## src/rtl/tick_timer_pkg.sv

```systemverilog
// Shared definitions for the multi-channel tick timer: controller state
// encoding used by the top-level FSM.
package tick_timer_pkg;

   typedef logic [1:0] state_t;

   localparam state_t ST_IDLE = 2'd0;
   localparam state_t ST_RUN  = 2'd1;
   localparam state_t ST_DONE = 2'd2;

endpackage

```

## src/rtl/tick_channel.sv

```systemverilog
// One tick channel: shadow period and mode, down-counter and registered tick.
// The tick register is computed from the post-edge counter so it lines up with counter==0.
module tick_channel
   import tick_timer_pkg::*;
#(
   parameter int CNT_W = 16
) (
   input  logic             clk,
   input  logic             reset,
   input  logic             load,
   input  logic             advance,
   input  logic             cfg_enable,
   input  logic             cfg_oneshot,
   input  logic [CNT_W-1:0] cfg_period,
   output logic             tick
);

   localparam logic [CNT_W-1:0] CNT_ZERO = {CNT_W{1'b0}};
   localparam logic [CNT_W-1:0] CNT_ONE  = CNT_W'(1);

   logic [CNT_W-1:0] period_r;
   logic [CNT_W-1:0] cnt_r;
   logic [CNT_W-1:0] cnt_nxt_s;
   logic             oneshot_r;
   logic             active_r;
   logic             active_nxt_s;
   logic             tick_r;

   // Counter and activity after one more RUN cycle
   always_comb begin
      cnt_nxt_s    = cnt_r;
      active_nxt_s = active_r;
      if (active_r) begin
         if (cnt_r == CNT_ZERO) begin
            cnt_nxt_s    = period_r - CNT_ONE;
            active_nxt_s = ~oneshot_r;
         end else begin
            cnt_nxt_s    = cnt_r - CNT_ONE;
            active_nxt_s = 1'b1;
         end
      end else begin
         cnt_nxt_s    = cnt_r;
         active_nxt_s = 1'b0;
      end
   end

   // Shadow config, counter and tick register
   always_ff @(posedge clk) begin
      if (reset) begin
         period_r  <= CNT_ZERO;
         oneshot_r <= 1'b0;
         active_r  <= 1'b0;
         cnt_r     <= CNT_ZERO;
         tick_r    <= 1'b0;
      end else if (load) begin
         period_r  <= cfg_period;
         oneshot_r <= cfg_oneshot;
         active_r  <= cfg_enable && (cfg_period != CNT_ZERO);
         cnt_r     <= cfg_period - CNT_ONE;
         tick_r    <= cfg_enable && (cfg_period == CNT_ONE);
      end else if (advance) begin
         cnt_r     <= cnt_nxt_s;
         active_r  <= active_nxt_s;
         tick_r    <= active_nxt_s && (cnt_nxt_s == CNT_ZERO);
      end else begin
         tick_r    <= 1'b0;
      end
   end

   assign tick = tick_r;

endmodule

```

## src/rtl/multi_channel_tick_timer.sv

```systemverilog
// Periodic event generator: NUM_CH tick channels, a ch-0 event counter with
// optional auto-terminate, and a saturating elapsed-cycle timestamp.
module multi_channel_tick_timer
   import tick_timer_pkg::*;
#(
   parameter int NUM_CH = 4,
   parameter int CNT_W  = 16,
   parameter int EVT_W  = 8,
   parameter int TS_W   = 32
) (
   input  logic                    clk,
   input  logic                    reset,
   input  logic                    start,
   input  logic                    abort,
   input  logic [NUM_CH-1:0]       ch_enable,
   input  logic [NUM_CH-1:0]       ch_oneshot,
   input  logic [NUM_CH*CNT_W-1:0] period,
   input  logic [EVT_W-1:0]        stop_count,
   output logic [NUM_CH-1:0]       tick,
   output logic [EVT_W-1:0]        event_count,
   output logic [TS_W-1:0]         timestamp,
   output logic                    busy,
   output logic                    done
);

   localparam logic [EVT_W-1:0] EV_ZERO = {EVT_W{1'b0}};
   localparam logic [EVT_W-1:0] EV_ONE  = EVT_W'(1);
   localparam logic [EVT_W-1:0] EV_MAX  = {EVT_W{1'b1}};
   localparam logic [TS_W-1:0]  TS_ZERO = {TS_W{1'b0}};
   localparam logic [TS_W-1:0]  TS_ONE  = TS_W'(1);
   localparam logic [TS_W-1:0]  TS_MAX  = {TS_W{1'b1}};

   state_t            state_r;
   state_t            state_nxt_s;
   logic              load_s;
   logic              advance_s;
   logic              term_s;
   logic [NUM_CH-1:0] tick_s;
   logic [EVT_W-1:0]  stop_r;
   logic [EVT_W-1:0]  ev_r;
   logic [EVT_W-1:0]  ev_inc_s;
   logic [TS_W-1:0]   ts_r;
   logic              busy_r;
   logic              done_r;

   genvar k;
   generate
      for (k = 0; k < NUM_CH; k++) begin : g_ch
         tick_channel #(
            .CNT_W(CNT_W)
         ) u_ch (
            .clk        (clk),
            .reset      (reset),
            .load       (load_s),
            .advance    (advance_s),
            .cfg_enable (ch_enable[k]),
            .cfg_oneshot(ch_oneshot[k]),
            .cfg_period (period[k*CNT_W +: CNT_W]),
            .tick       (tick_s[k])
         );
      end
   endgenerate

   // The ch-0 tick visible now is the one that brings event_count up to stop_count
   assign ev_inc_s = ev_r + EV_ONE;
   assign term_s   = (stop_r != EV_ZERO) && tick_s[0] && (ev_inc_s == stop_r);

   // State register
   always_ff @(posedge clk) begin
      if (reset) begin
         state_r <= ST_IDLE;
      end else begin
         state_r <= state_nxt_s;
      end
   end

   // Next-state logic; abort takes priority over start everywhere
   always_comb begin
      state_nxt_s = state_r;
      case (state_r)
         ST_IDLE: begin
            if (abort) begin
               state_nxt_s = ST_IDLE;
            end else if (start) begin
               state_nxt_s = ST_RUN;
            end else begin
               state_nxt_s = ST_IDLE;
            end
         end
         ST_RUN: begin
            if (abort) begin
               state_nxt_s = ST_IDLE;
            end else if (term_s) begin
               state_nxt_s = ST_DONE;
            end else begin
               state_nxt_s = ST_RUN;
            end
         end
         ST_DONE: begin
            if (abort) begin
               state_nxt_s = ST_IDLE;
            end else if (start) begin
               state_nxt_s = ST_RUN;
            end else begin
               state_nxt_s = ST_DONE;
            end
         end
         default: begin
            state_nxt_s = ST_IDLE;
         end
      endcase
   end

   // Control decode: load on entering RUN, advance while staying in RUN
   always_comb begin
      load_s    = 1'b0;
      advance_s = 1'b0;
      if (state_nxt_s == ST_RUN) begin
         load_s    = (state_r != ST_RUN);
         advance_s = (state_r == ST_RUN);
      end else begin
         load_s    = 1'b0;
         advance_s = 1'b0;
      end
   end

   // Status flags and shadow stop count
   always_ff @(posedge clk) begin
      if (reset) begin
         busy_r <= 1'b0;
         done_r <= 1'b0;
         stop_r <= EV_ZERO;
      end else begin
         busy_r <= (state_nxt_s == ST_RUN);
         done_r <= (state_nxt_s == ST_DONE);
         if (load_s) begin
            stop_r <= stop_count;
         end else begin
            stop_r <= stop_r;
         end
      end
   end

   // Ch-0 event counter, saturating
   always_ff @(posedge clk) begin
      if (reset) begin
         ev_r <= EV_ZERO;
      end else if ((state_nxt_s == ST_IDLE) || load_s) begin
         ev_r <= EV_ZERO;
      end else if ((state_r == ST_RUN) && tick_s[0] && (ev_r != EV_MAX)) begin
         ev_r <= ev_inc_s;
      end else begin
         ev_r <= ev_r;
      end
   end

   // Elapsed RUN cycles, saturating; the first RUN cycle reads 1
   always_ff @(posedge clk) begin
      if (reset) begin
         ts_r <= TS_ZERO;
      end else if (state_nxt_s == ST_IDLE) begin
         ts_r <= TS_ZERO;
      end else if (load_s) begin
         ts_r <= TS_ONE;
      end else if (advance_s && (ts_r != TS_MAX)) begin
         ts_r <= ts_r + TS_ONE;
      end else begin
         ts_r <= ts_r;
      end
   end

   assign tick        = tick_s;
   assign event_count = ev_r;
   assign timestamp   = ts_r;
   assign busy        = busy_r;
   assign done        = done_r;

endmodule

```

## config.mk

```make
export PLATFORM = asap7
export DESIGN_NAME = multi_channel_tick_timer
export DESIGN_NICKNAME = d
export VERILOG_FILES = /design/src/rtl/tick_timer_pkg.sv /design/src/rtl/tick_channel.sv /design/src/rtl/multi_channel_tick_timer.sv
export SDC_FILE = /design/constraint.sdc
export NUM_CORES = 1
export LEC_CHECK = 0
export BUFFER_PORTS_ARGS = -buffer_cell BUFx2_ASAP7_75t_R
export CORE_MARGIN = 2.5
export CORE_UTILIZATION = 55
export CORNER = TC
export CTS_CLUSTER_SIZE = 8
export DETAILED_ROUTE_END_ITERATION = 6
export GPL_ROUTABILITY_DRIVEN = 0
export PLACE_DENSITY = 0.77
export SLEW_MARGIN = 30
export SYNTH_ARGS = -nofsm -noshare
export SYNTH_HDL_FRONTEND = slang
export SYNTH_SLANG_ARGS = --single-unit
```

## constraint.sdc

```tcl
# times in ps, capacitances in fF
create_clock -name clk -period 460 [get_ports clk]
set_input_delay 46 -clock clk [delete_from_list [all_inputs] [get_ports clk]]
set_output_delay 46 -clock clk [all_outputs]
set_load 1 [all_outputs]
```

=== After elaboration in Yosys (flattened, before gate mapping) ===
Index checks and enable logic that the tools add are counted.
W data, S select, Z words.

* Flip-flop bits (word level): 192
* Input bits: 84
* Output and inout bits: 46
* Logic and storage cells: 146

* Add/subtract/negate cells: 14
* Equality and inequality tests: 12
* Muxes and demuxes: 51
* Bitwise operators: 4
* Reductions and logical operators: 38

{| class="wikitable"
|+ Operators by type and width
! kind !! count
|-
| $mux W16 || 16
|-
| $sub A16 B1 Y16 const B || 12
|-
| $logic_not A16 Y1 || 8
|-
| $eq A16 B1 Y1 const B || 4
|-
| $reduce_bool A16 Y1 || 4
|-
| $add A32 B1 Y32 const B || 1
|-
| $ne A32 B32 Y1 const B || 1
|-
| $mux W1 || 30
|-
| $logic_and A1 B1 Y1 || 17
|-
| $add A8 B1 Y8 const B || 1
|-
| $eq A8 B8 Y1 || 1
|-
| $mux W2 || 4
|-
| $ne A8 B8 Y1 const B || 1
|-
| $reduce_bool A8 Y1 || 1
|-
| $pmux W2 S3 || 1
|-
| $eq A2 B1 Y1 const B || 2
|-
| $eq A2 B2 Y1 const B || 2
|-
| $logic_not A2 Y1 || 2
|-
| $not A1 Y1 || 4
|-
| $reduce_bool A2 Y1 || 2
|-
| $reduce_or A2 Y1 || 2
|-
| $reduce_or A3 Y1 || 1
|-
| $ne A2 B1 Y1 const B || 1
|-
| $logic_or A1 B1 Y1 || 1
|}

=== Longest topological paths before layout ===
Gate-level depths: netlist of the first run.

* Word-level depth: 11
* Mapped depth: 11
* Gate-level depth less buffers: 8

=== Modules after synthesis ===
From an unflattened synthesis of the first run, not the netlist that was laid out.

* Cell total of the unflattened synthesis: 1669
* Area, all modules: 200.898 um2

{| class="wikitable"
|+ Modules (own cells, without submodules)
! module !! times used !! cells each !! area each (um2) !! seq. area each (um2)
|-
| tick_channel (g_ch[0].u_ch ...) || 3 || 328 || 39.381 || 10.206
|-
| multi_channel_tick_timer || 1 || 351 || 42.996 || 14.580
|-
| tick_channel (g_ch[3].u_ch) || 1 || 334 || 39.760 || 10.206
|}

=== Worst setup path before layout of the first run ===
Ideal clock, no wire load.

* Kind: reg2reg
* From: register g_ch[2].u_ch.cnt_r[15]
* To: register g_ch[2].u_ch.tick_r
* Library setup time: 20.4 ps
* Data arrival time: 391.2 ps
* Required time: 439.6 ps
* Slack: 48.4 ps
* Cell stages (with the launch flop): 11
* Buffers on the path: 2
* Clock period less this slack: 411.6 ps
* Cell sequence: DFFHQNx1 AND3x1 AND3x1 BUFx3 BUFx2 AO21x1 OR5x1 OR4x1 NAND3x1 AND5x1 AO33x2

* Longest elaborated chain between the ends: 7
* Elaborated cells between the ends (all ways): 10
* Classes of those cells: add/sub: 1; mux: 6; reduce/logical: 3

{| class="wikitable"
|+ RTL lines
! item !! RTL line !! text
|-
| start: declaration || tick_channel.sv:22 || <nowiki>logic [CNT_W-1:0] cnt_r;</nowiki>
|-
| start signal: assignment || tick_channel.sv:59 || <nowiki>cnt_r <= cfg_period - CNT_ONE;</nowiki>
|-
| start signal: assignment || tick_channel.sv:62 || <nowiki>cnt_r <= cnt_nxt_s;</nowiki>
|-
| $sub A16 B1 Y16 / $logic_not A16 Y1 (equally long branches) || tick_channel.sv:38, tick_channel.sv:34 ||
|-
| $mux W16 || tick_channel.sv:34 || <nowiki>if (cnt_r == CNT_ZERO) begin</nowiki>
|-
| $mux W16 || tick_channel.sv:33 || <nowiki>if (active_r) begin</nowiki>
|-
| $logic_not A16 Y1 || tick_channel.sv:64 || <nowiki>tick_r <= active_nxt_s && (cnt_nxt_s == CNT_ZERO);</nowiki>
|-
| $logic_and A1 B1 Y1 (*) || tick_channel.sv:64 ||
|-
| $mux W1 (*) || tick_channel.sv:61 || <nowiki>end else if (advance) begin</nowiki>
|-
| $mux W1 (*) || tick_channel.sv:55 || <nowiki>end else if (load) begin</nowiki>
|-
| end signal: assignment || tick_channel.sv:60 || <nowiki>tick_r <= cfg_enable && (cfg_period == CNT_ONE);</nowiki>
|-
| end signal: assignment || tick_channel.sv:64 ||
|-
| end: declaration || tick_channel.sv:27 || <nowiki>logic tick_r;</nowiki>
|}

Every way passes the cells marked *; elsewhere a longest branch is shown, timed or not.
A chain may end at the register's enable or synchronous reset.

=== Worst setup path in the final report of the first run ===
* From: register ts_r[12] (netlist: timestamp[12])
* To: register ts_r[8] (netlist: timestamp[8])

* Longest elaborated chain between the ends: 2

{| class="wikitable"
|+ RTL lines
! item !! RTL line !! text
|-
| start: declaration || multi_channel_tick_timer.sv:42 || <nowiki>logic [TS_W-1:0] ts_r;</nowiki>
|-
| start signal: assignment || multi_channel_tick_timer.sv:166 || <nowiki>ts_r <= ts_r + TS_ONE;</nowiki>
|-
| start signal: assignment || multi_channel_tick_timer.sv:168 || <nowiki>ts_r <= ts_r;</nowiki>
|-
| $ne A32 B32 Y1 || multi_channel_tick_timer.sv:165 || <nowiki>end else if (advance_s && (ts_r != TS_MAX)) begin</nowiki>
|-
| $logic_and A1 B1 Y1 || multi_channel_tick_timer.sv:165 ||
|}

No other way between the ends.

==> out/metrics.cfg, run 1 <==
[cts]
postCtsSetupBuffers=0
cts_inserted_buffers=17
cts.clk_slew.worst_paths_ps=20
post_cts_resize_count=0
root_buffer=BUFx4
htreeDepth=4
hold_buffers=61
tritoncts=done
clockBufferDepth=2
cts_sinks=190
clkLatencyLatePin_ps=92

[synth]
synth-seq-cells=190
synth_warnings=1
synth-async-reset-ratio_pct=0
syn_area_um2=195.9
seq_area_frac_synth_pct=28.29
synthFlopType=DFFHQNx1
ys_types=41
avgSynthCellArea_um2=0.1223
synth_nets=1686
syn_inst=1602

[sta]
period_share_pct=94.26
rsz0062_at_grt=no
maxSlewViolCount=0
fmax_ghz=2.306
tns_ps=0
skew_ps=7.462
hold_violations=0
setup_viol=0
slew_headroom_pct=35.58
tightest_slew_ps=206.1
period_minus_slack_ps=433.6

[worst_hold_path]
hold_class=in -> reg
whs_path_depth=4
hold_start=period[39]
holdPathEnd=g_ch[2].u_ch.cnt_r[7]

[detailed_routing]
post_drt_wl_per_cell_um=2.446
wl_m2_um=1716
wl_m4_um=544
vias_per_cell=8.254
drt_iter0_drc=420
via_count=15740
ant_nets=0
wl_m3_um=2258
wl_um=4665
drt-pass1-iter-count=4
drc=0

[placed_design]
dp_hpwl_um=3440
port_buffers=129
place_inst=1809

[critical_path]
cp_slowest_cell=OR5x1
r2r_cells=8
path_class=reg -> reg
max_stage_delay_ps=66
path_max_fanout=16
rrSetupSlack_ps=26
r2r_start=timestamp[12]
endpoint_kind=register
critical_path_arrival_ps=522
worstPathCellList=OR5x1 > OR5x1 > OR4x1 > OR3x1 > NOR2x2 > OR3x1 > XNOR2x2 > AND2x2
reg2reg_to=timestamp[8]
cp.required_ps=548
start_kind=register

[global_route]
grt_usage_pct=9.656
grt_max_degree=109
grt_pass1_wl_um=7221
overflow=0
grt_pass1_vias=14020

[power_and_ir_drop]
p_switching_w=0.0004572
p_leak_nw=195.6
p_clk_share_pct=31.1
powerDensity_nw_per_um2=6360
power.internal_w=0.0009259
peakVddDrop_v=0.002874
pwr-share-seq_pct=40.2
p_comb_share_pct=28.7
sw_frac_of_total_pct=33.05

[run]
drv_cap=0

[cells_and_area]
drive_gt1_share_pct=41.10
fin_util_pct=62.13
synthToLayoutAreaGrowth_pct=11.05
final_cell_mix=195 x BUFx2, 190 x DFFHQNx1, 141 x INVx1, 133 x NAND2x1, 131 x OA211x2
nets=1840
fin_cells=1907
final_common_cell=BUFx2
num_antenna_cells=0

[floorplanning]
initial_core_util_pct=55.95
rows=69
coreArea_um2=350.1
ios=130
die_h_um=23.87
die_area_um2=569.8
die-width_um=23.87

[run_status]
outcome=completed

cell usage after synthesis, types with 37 or more instances:
library cell,instances,share of area (%)
AND2x2,66,2.9
AND3x1,80,3.6
AND4x1,43,2.2
AO21x1,84,3.8
AOI21x1,47,2.8
BUFx2,95,3.5
DFFHQNx1,190,28
INVx1,142,3.2
NAND2x1,133,5.9
OA211x2,131,7.8
OA21x2,83,4.3
OAI21x1,60,3.6
OR2x2,64,2.9
OR3x1,90,4.0
OR4x1,38,2.0
XOR2x2,37,3.0
metrics by stage:
| stage | worst slack, ps | power [W] | hold slack, ps | instance area, um2 |
|---|---|---|---|---|
| after floorplan | 48.37 | 0.0008978 | 54.07 | 195.9 |
| after global routing | 18.67 | 0.001416 | 0.2990 | 217.5 |
| after CTS | 31.85 | 0.001381 | 0.1956 | 217.1 |
| final | 26.40 | 0.001383 | 4.651 | 217.5 |
| after global placement | 33.95 | 0.0009520 | 57.46 | 205.8 |
| after detailed placement | 28.79 | 0.0009551 | 59.93 | 205.8 |
critical path, delay by kind of cell (launching register included):
family,cells,cell delay [ps]
AND/OR/NAND/NOR,7,321
XOR/XNOR,1,43
flip-flops,1,64
cells by family (layout without fill, tap and decap cells):
logic type / after synthesis / in the layout / share of synthesized area [%]
buf+inv: 249 / 416 / 7.317
xor+xnor: 70 / 70 / 5.732
fa+ha+maj: 1 / 1 / 0.06699
flops: 190 / 190 / 28.29
simple gates: 602 / 602 / 28.78
compound gates: 490 / 490 / 29.82
worst max-delay path by stage:
stage,start,endpoint,slack (ps),depth (start not counted)
2_1_floorplan,g_ch[2].u_ch.cnt_r[15],g_ch[2].u_ch.tick,48,10
3_3_place_gp,timestamp[12],timestamp[8],34,8
3_5_place_dp,timestamp[12],timestamp[8],29,8
4_1_cts,timestamp[12],timestamp[8],32,8
5_1_grt,event_count[4],timestamp[8],19,9
6_report,timestamp[12],timestamp[8],26,8
power groups by stage:
stage	Sequential [W]	Clock [W]	Combinational (W)
2_1_floorplan	0.000568	0	0.000330
3_3_place_gp	0.000573	0	0.000379
3_5_place_dp	0.000573	0	0.000382
4_1_cts	0.000556	0.000433	0.000392
5_1_grt	0.000557	0.000447	0.000412
6_report	0.000556	0.000430	0.000397
layer usage:
metal / up-vias / global-route usage (%) / share of wire [%]
M1: 6078 / - / -
M2: 8489 / 21.71 / 37
M3: 1046 / 19.73 / 48
M4: 127 / 3.098 / 12
M5: 0 / 2.189 / 3.1
M6: 0 / 0 / 0
M7: - / 0 / 0
layout make-up:
class	instances	area, um2
fill	1796	132.6
inverter	142	6.226
tap	138	4.024
clock inverter	12	2.697
timing repair buffer	242	18.79
clock buffer	20	4.214
multi-input combinational	1163	126.1
sequential	190	55.40
registers in the layout, indices dropped and copies added (netlist names):
name and count:
g_ch.u_ch.oneshot_r 4, event_count 8, g_ch.u_ch.tick 4, state_r 2
g_ch.u_ch.cnt_r 64, timestamp 32, stop_r 8, g_ch.u_ch.active_r 4
g_ch.u_ch.period_r 64
(Power assumes the default switching activity.)
==> run 2, diff against run 1 <==
--- a/config.mk
+++ b/config.mk
@@ -5,6 +5,7 @@
 export SDC_FILE = /design/constraint.sdc
 export NUM_CORES = 1
 export LEC_CHECK = 0
+export ABC_CLOCK_PERIOD_IN_PS = 480
 export BUFFER_PORTS_ARGS = -buffer_cell BUFx2_ASAP7_75t_R
 export CORE_MARGIN = 2.5
 export CORE_UTILIZATION = 55
@@ -12,6 +13,7 @@
 export CTS_CLUSTER_SIZE = 8
 export DETAILED_ROUTE_END_ITERATION = 6
 export GPL_ROUTABILITY_DRIVEN = 0
+export MAX_ROUTING_LAYER = M5
 export PLACE_DENSITY = 0.77
 export SLEW_MARGIN = 30
 export SYNTH_ARGS = -nofsm -noshare
==> constraint.sdc (replaced) <==
# times in ps, capacitances in fF
create_clock -name clk -period 480 [get_ports clk]
set_input_delay 48 -clock clk [delete_from_list [all_inputs] [get_ports clk]]
set_output_delay 48 -clock clk [all_outputs]
set_load 1 [all_outputs]
==> run 2 against run 1 <==
  * Die area is the same
  * Wire length increased by 1.2%
  * Sequential power fell by 4.1%
  * First-iteration DRC count increased by 25%
  * Combinational power fell by 4%
  * Clock power about the same
  * Register-to-register slack improved by 16 ps
  * Global-route usage grew 3.1 points
  * Worst setup slack better by 16 ps
  * Non-clock buffer count shrank 13
  * Sequential cell count stayed put
  * Clock skew decreased by 0.74 ps
  * Critical endpoint is now g_ch[1].u_ch.cnt_r[14]
==> out/metrics.cfg, run 2 (synthesized netlist as in run 1, its figures left out) <==
[run_status]
outcome=completed

[global_route]
grt_pass1_wl_um=7333
overflow=0
grt_usage_pct=12.74
grt_pass1_vias=14110
grt_max_degree=134

[floorplanning]
rows=69
initial_core_util_pct=55.95
die_area_um2=569.8
die_h_um=23.87
coreArea_um2=350.1
ios=130
die-width_um=23.87

[sta]
tns_ps=0
fmax_ghz=2.288
skew_ps=6.721
rsz0062_at_grt=no
period_share_pct=91.07
period_minus_slack_ps=437.1
setup_viol=0
tightest_slew_ps=202.2
maxSlewViolCount=0
hold_violations=0
slew_headroom_pct=36.81

[placed_design]
place_inst=1804
dp_hpwl_um=3508
port_buffers=129
dpl_cell_area_um2=205.2

[detailed_routing]
drt_iter0_drc=524
ant_nets=0
wl_um=4721
wl_m4_um=562
wl_m3_um=2270
vias_per_cell=8.304
drc=0
post_drt_wl_per_cell_um=2.493
via_count=15730
wl_m2_um=1747
drt-pass1-iter-count=4

[cells_and_area]
final_common_cell=DFFHQNx1
num_antenna_cells=0
fin_util_pct=61.85
fin_cells=1894
final_cell_mix=190 x DFFHQNx1, 186 x BUFx2, 141 x INVx1, 133 x NAND2x1, 131 x OA211x2
fin_area_um2=216.5
synthToLayoutAreaGrowth_pct=10.55
nets=1827
drive_gt1_share_pct=40.66

[critical_path]
critPathTopFamily=simple AND/OR/NAND/NOR gates
worstPathCellList=OR5x1 > NOR2x1 > XNOR2x2 > AND5x1 > AO21x2 > AND2x2 > BUFx6f > AOI21x1 > OA211x2
cp.required_ps=561
path_max_fanout=17
path_class=reg -> reg
critical_path_arrival_ps=519
start_kind=register
endpoint_kind=register
cp_slowest_cell=DFFHQNx1
max_stage_delay_ps=73
critPathBufInv=1

[power_and_ir_drop]
powerDensity_nw_per_um2=6217
p_leak_nw=195.3
p_comb_share_pct=28.4
p_clk_share_pct=32.0
pwr-share-seq_pct=39.6
p_switching_w=0.0004342
p_total_w=0.001346
sw_frac_of_total_pct=32.26
power.internal_w=0.0009116
peakVddDrop_v=0.003230

[cts]
cts_sinks=190
cts.clk_slew.worst_paths_ps=19
tritoncts=done
post_cts_resize_count=0
htreeDepth=4
cts_inserted_buffers=17
root_buffer=BUFx4
clockBufferDepth=2
clkLatencyLatePin_ps=90
postCtsSetupBuffers=0

[worst_hold_path]
hold_class=in -> reg

[run]
drv_cap=0

## run 2: changes by cell type in the layout (fill, tap and decap cells not counted), sizes merged
cell     previous run  this run
BUF               262       250
INV               148       150
CKINVDC             6         3
## run 2: per-stage QoR
step,hold WS [ps],setup WS [ps]
after CTS,0.2338,45.47
after detailed placement,57.44,47.13
after global routing,0.2220,31.11
after global placement,56.98,51.55
final,4.154,42.87
after floorplan,54.07,68.36
## run 2: power groups by stage
| stage | Combinational (W) | Clock [W] | Sequential (W) |
|---|---|---|---|
| floorplan | 0.000316 | 0 | 0.000545 |
| global placement | 0.000365 | 0 | 0.000550 |
| detailed placement | 0.000368 | 0 | 0.000549 |
| CTS | 0.000377 | 0.000433 | 0.000533 |
| global route | 0.000396 | 0.000447 | 0.000534 |
| finish | 0.000382 | 0.000431 | 0.000533 |
## run 2: final timing paths
check | start | endpoint | slack [ps] | cells past startpoint
max reg2reg | event_count[2] | g_ch[1].u_ch.cnt_r[14] | 43 | 9
min | period[43] | g_ch[2].u_ch.cnt_r[11] | 4 | 4
max | event_count[2] | g_ch[1].u_ch.cnt_r[14] | 43 | 9
min reg2reg | timestamp[16] | timestamp[16] | 58 | 1
## run 2: worst register-to-register path, stage by stage (launching register included)
cell,delay [ps]
DFFHQNx1,73
OR5x1,69
NOR2x1,23
XNOR2x2,26
AND5x1,48
AO21x2,34
AND2x2,58
BUFx6f,42
AOI21x1,12
OA211x2,46
## run 2: cell type report
cell class	instances	area, um2
Clock buffer	21	4.797
Multi-Input combinational cell	1163	126.1
Inverter	142	6.226
Fill cell	1840	133.6
Timing Repair Buffer	229	18.02
Clock inverter	11	1.910
Sequential cell	190	55.40
Tap cell	138	4.024
## run 2: per-layer routing
layer / vias to the layer above / global-route usage [%] / share of wire, %
M7: - / - / 0
M3: 1061 / 19.62 / 48
M4: 100 / 2.913 / 12
M6: 0 / - / 0
M1: 6052 / - / -
M5: 0 / 2.189 / 3.0
M2: 8515 / 22.68 / 37
## run 2: timing repair
action,CTS,global route
hold endpoints to repair,59,3
hold buffers,54,3
endpoints found under the setup margin,0,0
==> run 3, diff against run 2 <==
--- a/config.mk
+++ b/config.mk
@@ -5,7 +5,7 @@
 export SDC_FILE = /design/constraint.sdc
 export NUM_CORES = 1
 export LEC_CHECK = 0
-export ABC_CLOCK_PERIOD_IN_PS = 480
+export ABC_CLOCK_PERIOD_IN_PS = 500
 export BUFFER_PORTS_ARGS = -buffer_cell BUFx2_ASAP7_75t_R
 export CORE_MARGIN = 2.5
 export CORE_UTILIZATION = 55
==> constraint.sdc (replaced) <==
# times in ps, capacitances in fF
create_clock -name clk -period 500 [get_ports clk]
set_input_delay 50 -clock clk [delete_from_list [all_inputs] [get_ports clk]]
set_output_delay 50 -clock clk [all_outputs]
set_load 1 [all_outputs]
==> run 3 against run 2 <==
  * Highest routed layer unchanged
  * Global-route usage shrank 0.12 points
  * Design area decreased by 0.64%
  * First-iteration DRC count fell by 9.9%
  * Worst hold slack lost 0.63 ps
==> out/metrics.cfg, run 3 (synthesized netlist as in run 1, its figures left out) <==
[sta]
tightest_slew_ps=212.1
rsz0062_at_grt=no
maxSlewViolCount=0
period_share_pct=95.35
slew_headroom_pct=33.73
tns_ps=0
fmax_ghz=2.098
period_minus_slack_ps=476.7
skew_ps=8.277
hold_violations=0
setup_viol=0

[cts]
tritoncts=done
clockBufferDepth=2
cts_sinks=190
clkLatencyLatePin_ps=91
postCtsSetupBuffers=0
root_buffer=BUFx4
hold_buffers=52
post_cts_resize_count=0
cts.clk_slew.worst_paths_ps=21
htreeDepth=4
cts_inserted_buffers=17

[floorplanning]
coreArea_um2=350.1
rows=69
die-width_um=23.87
die_area_um2=569.8
initial_core_util_pct=55.95
die_h_um=23.87
ios=130

[critical_path]
critical_path_arrival_ps=548
critPathTopFamily=simple AND/OR/NAND/NOR gates
max_stage_delay_ps=73
path_class=reg -> reg
reg2reg_to=g_ch[0].u_ch.cnt_r[5]
critPathMostFrequentCell=OR3x1
r2r_start=event_count[3]
crit_start=event_count[3]
endpoint_kind=register
cp.required_ps=571
critPathBufInv=1
cp_slowest_cell=DFFHQNx1
rrSetupSlack_ps=23
path_max_fanout=46
r2r_cells=9
start_kind=register
critical_path.endpoint=g_ch[0].u_ch.cnt_r[5]
worstPathCellList=OR5x1 > OR3x1 > XNOR2x2 > AOI21x1 > AO21x2 > BUFx6f > OR3x1 > OA211x2 > AOI211x1
cp.depth=9

[detailed_routing]
post_drt_wl_per_cell_um=2.495
drt-pass1-iter-count=4
drc=0
drt_iter0_drc=472
wl_um=4699
via_count=15730
ant_nets=0
vias_per_cell=8.353

[cells_and_area]
nets=1816
fin_util_pct=61.45
final_common_cell=DFFHQNx1
num_antenna_cells=0
nFillCells=1826
final_cell_mix=190 x DFFHQNx1, 181 x BUFx2, 141 x INVx1, 133 x NAND2x1, 131 x OA211x2
synthToLayoutAreaGrowth_pct=9.840
regArea_um2=55.40
fin_cells=1883
multi_input_area_um2=126.1
drive_gt1_share_pct=40.29
fin_area_um2=215.1

[placed_design]
place_inst=1799
port_buffers=129
dpl_cell_area_um2=205.0
dp_hpwl_um=3501

[run]
drv_cap=0

[global_route]
overflow=0
grt_util_m4_pct=3.125
use_m2_pct=21.97
grt_usage_pct=12.62
grt_use_m3_pct=19.55
grt_pass1_wl_um=7244
busiest_layer=M2
grt_pass1_vias=14010
grt_max_degree=100

[power_and_ir_drop]
peakVddDrop_v=0.002367
p_leak_nw=192.7
powerDensity_nw_per_um2=5867

[worst_hold_path]
hold_class=in -> reg
hold_start=period[21]

[run_status]
outcome=completed

## run 3: power breakdown
group	total [W]	switching [W]	leakage [nW]	internal, W
sequential	0.000512	0.0000302	42.4	0.000482
combinational	0.000362	0.000190	142	0.000172
clock	0.000388	0.000194	8.13	0.000193
total	0.00126	0.000415	193	0.000847
## run 3: worst min path at each step
stage / end / slack, ps / cells after the start
finish: g_ch[1].u_ch.period_r[5] / 4 / 2
global route: g_ch[2].u_ch.cnt_r[11] / 0.3 / 4
CTS: g_ch[1].u_ch.period_r[5] / 1 / 2
detailed placement: timestamp[19] / 59 / 1
global placement: timestamp[19] / 57 / 1
floorplan: timestamp[19] / 54 / 1
## run 3: layout make-up
type / instances / area share, %
Tap cell: 138 / 1.870
Timing Repair Buffer: 218 / 7.882
Clock inverter: 12 / 1.010
Inverter: 142 / 2.894
Multi-Input combinational cell: 1163 / 58.63
Clock buffer: 20 / 1.959
Sequential cell: 190 / 25.75
## run 3: stage by stage
stage	worst slack, ps	power, W	hold WS, ps
floorplan	88.36	0.0008260	54.07
global placement	56.23	0.0008758	56.93
detailed placement	52.04	0.0008788	58.88
CTS	41.01	0.001261	1.457
global route	18.30	0.001292	0.2567
finish	23.25	0.001262	3.520
## run 3: metal layers
layer / wire, um / part of all wire [%] / vias to the layer above
M1: - / - / 6030
M5: 158 / 3.4 / 0
M4: 551 / 12 / 124
M6: 0 / 0 / 0
M7: 0 / 0 / -
M3: 2264 / 48 / 1132
M2: 1725 / 37 / 8442
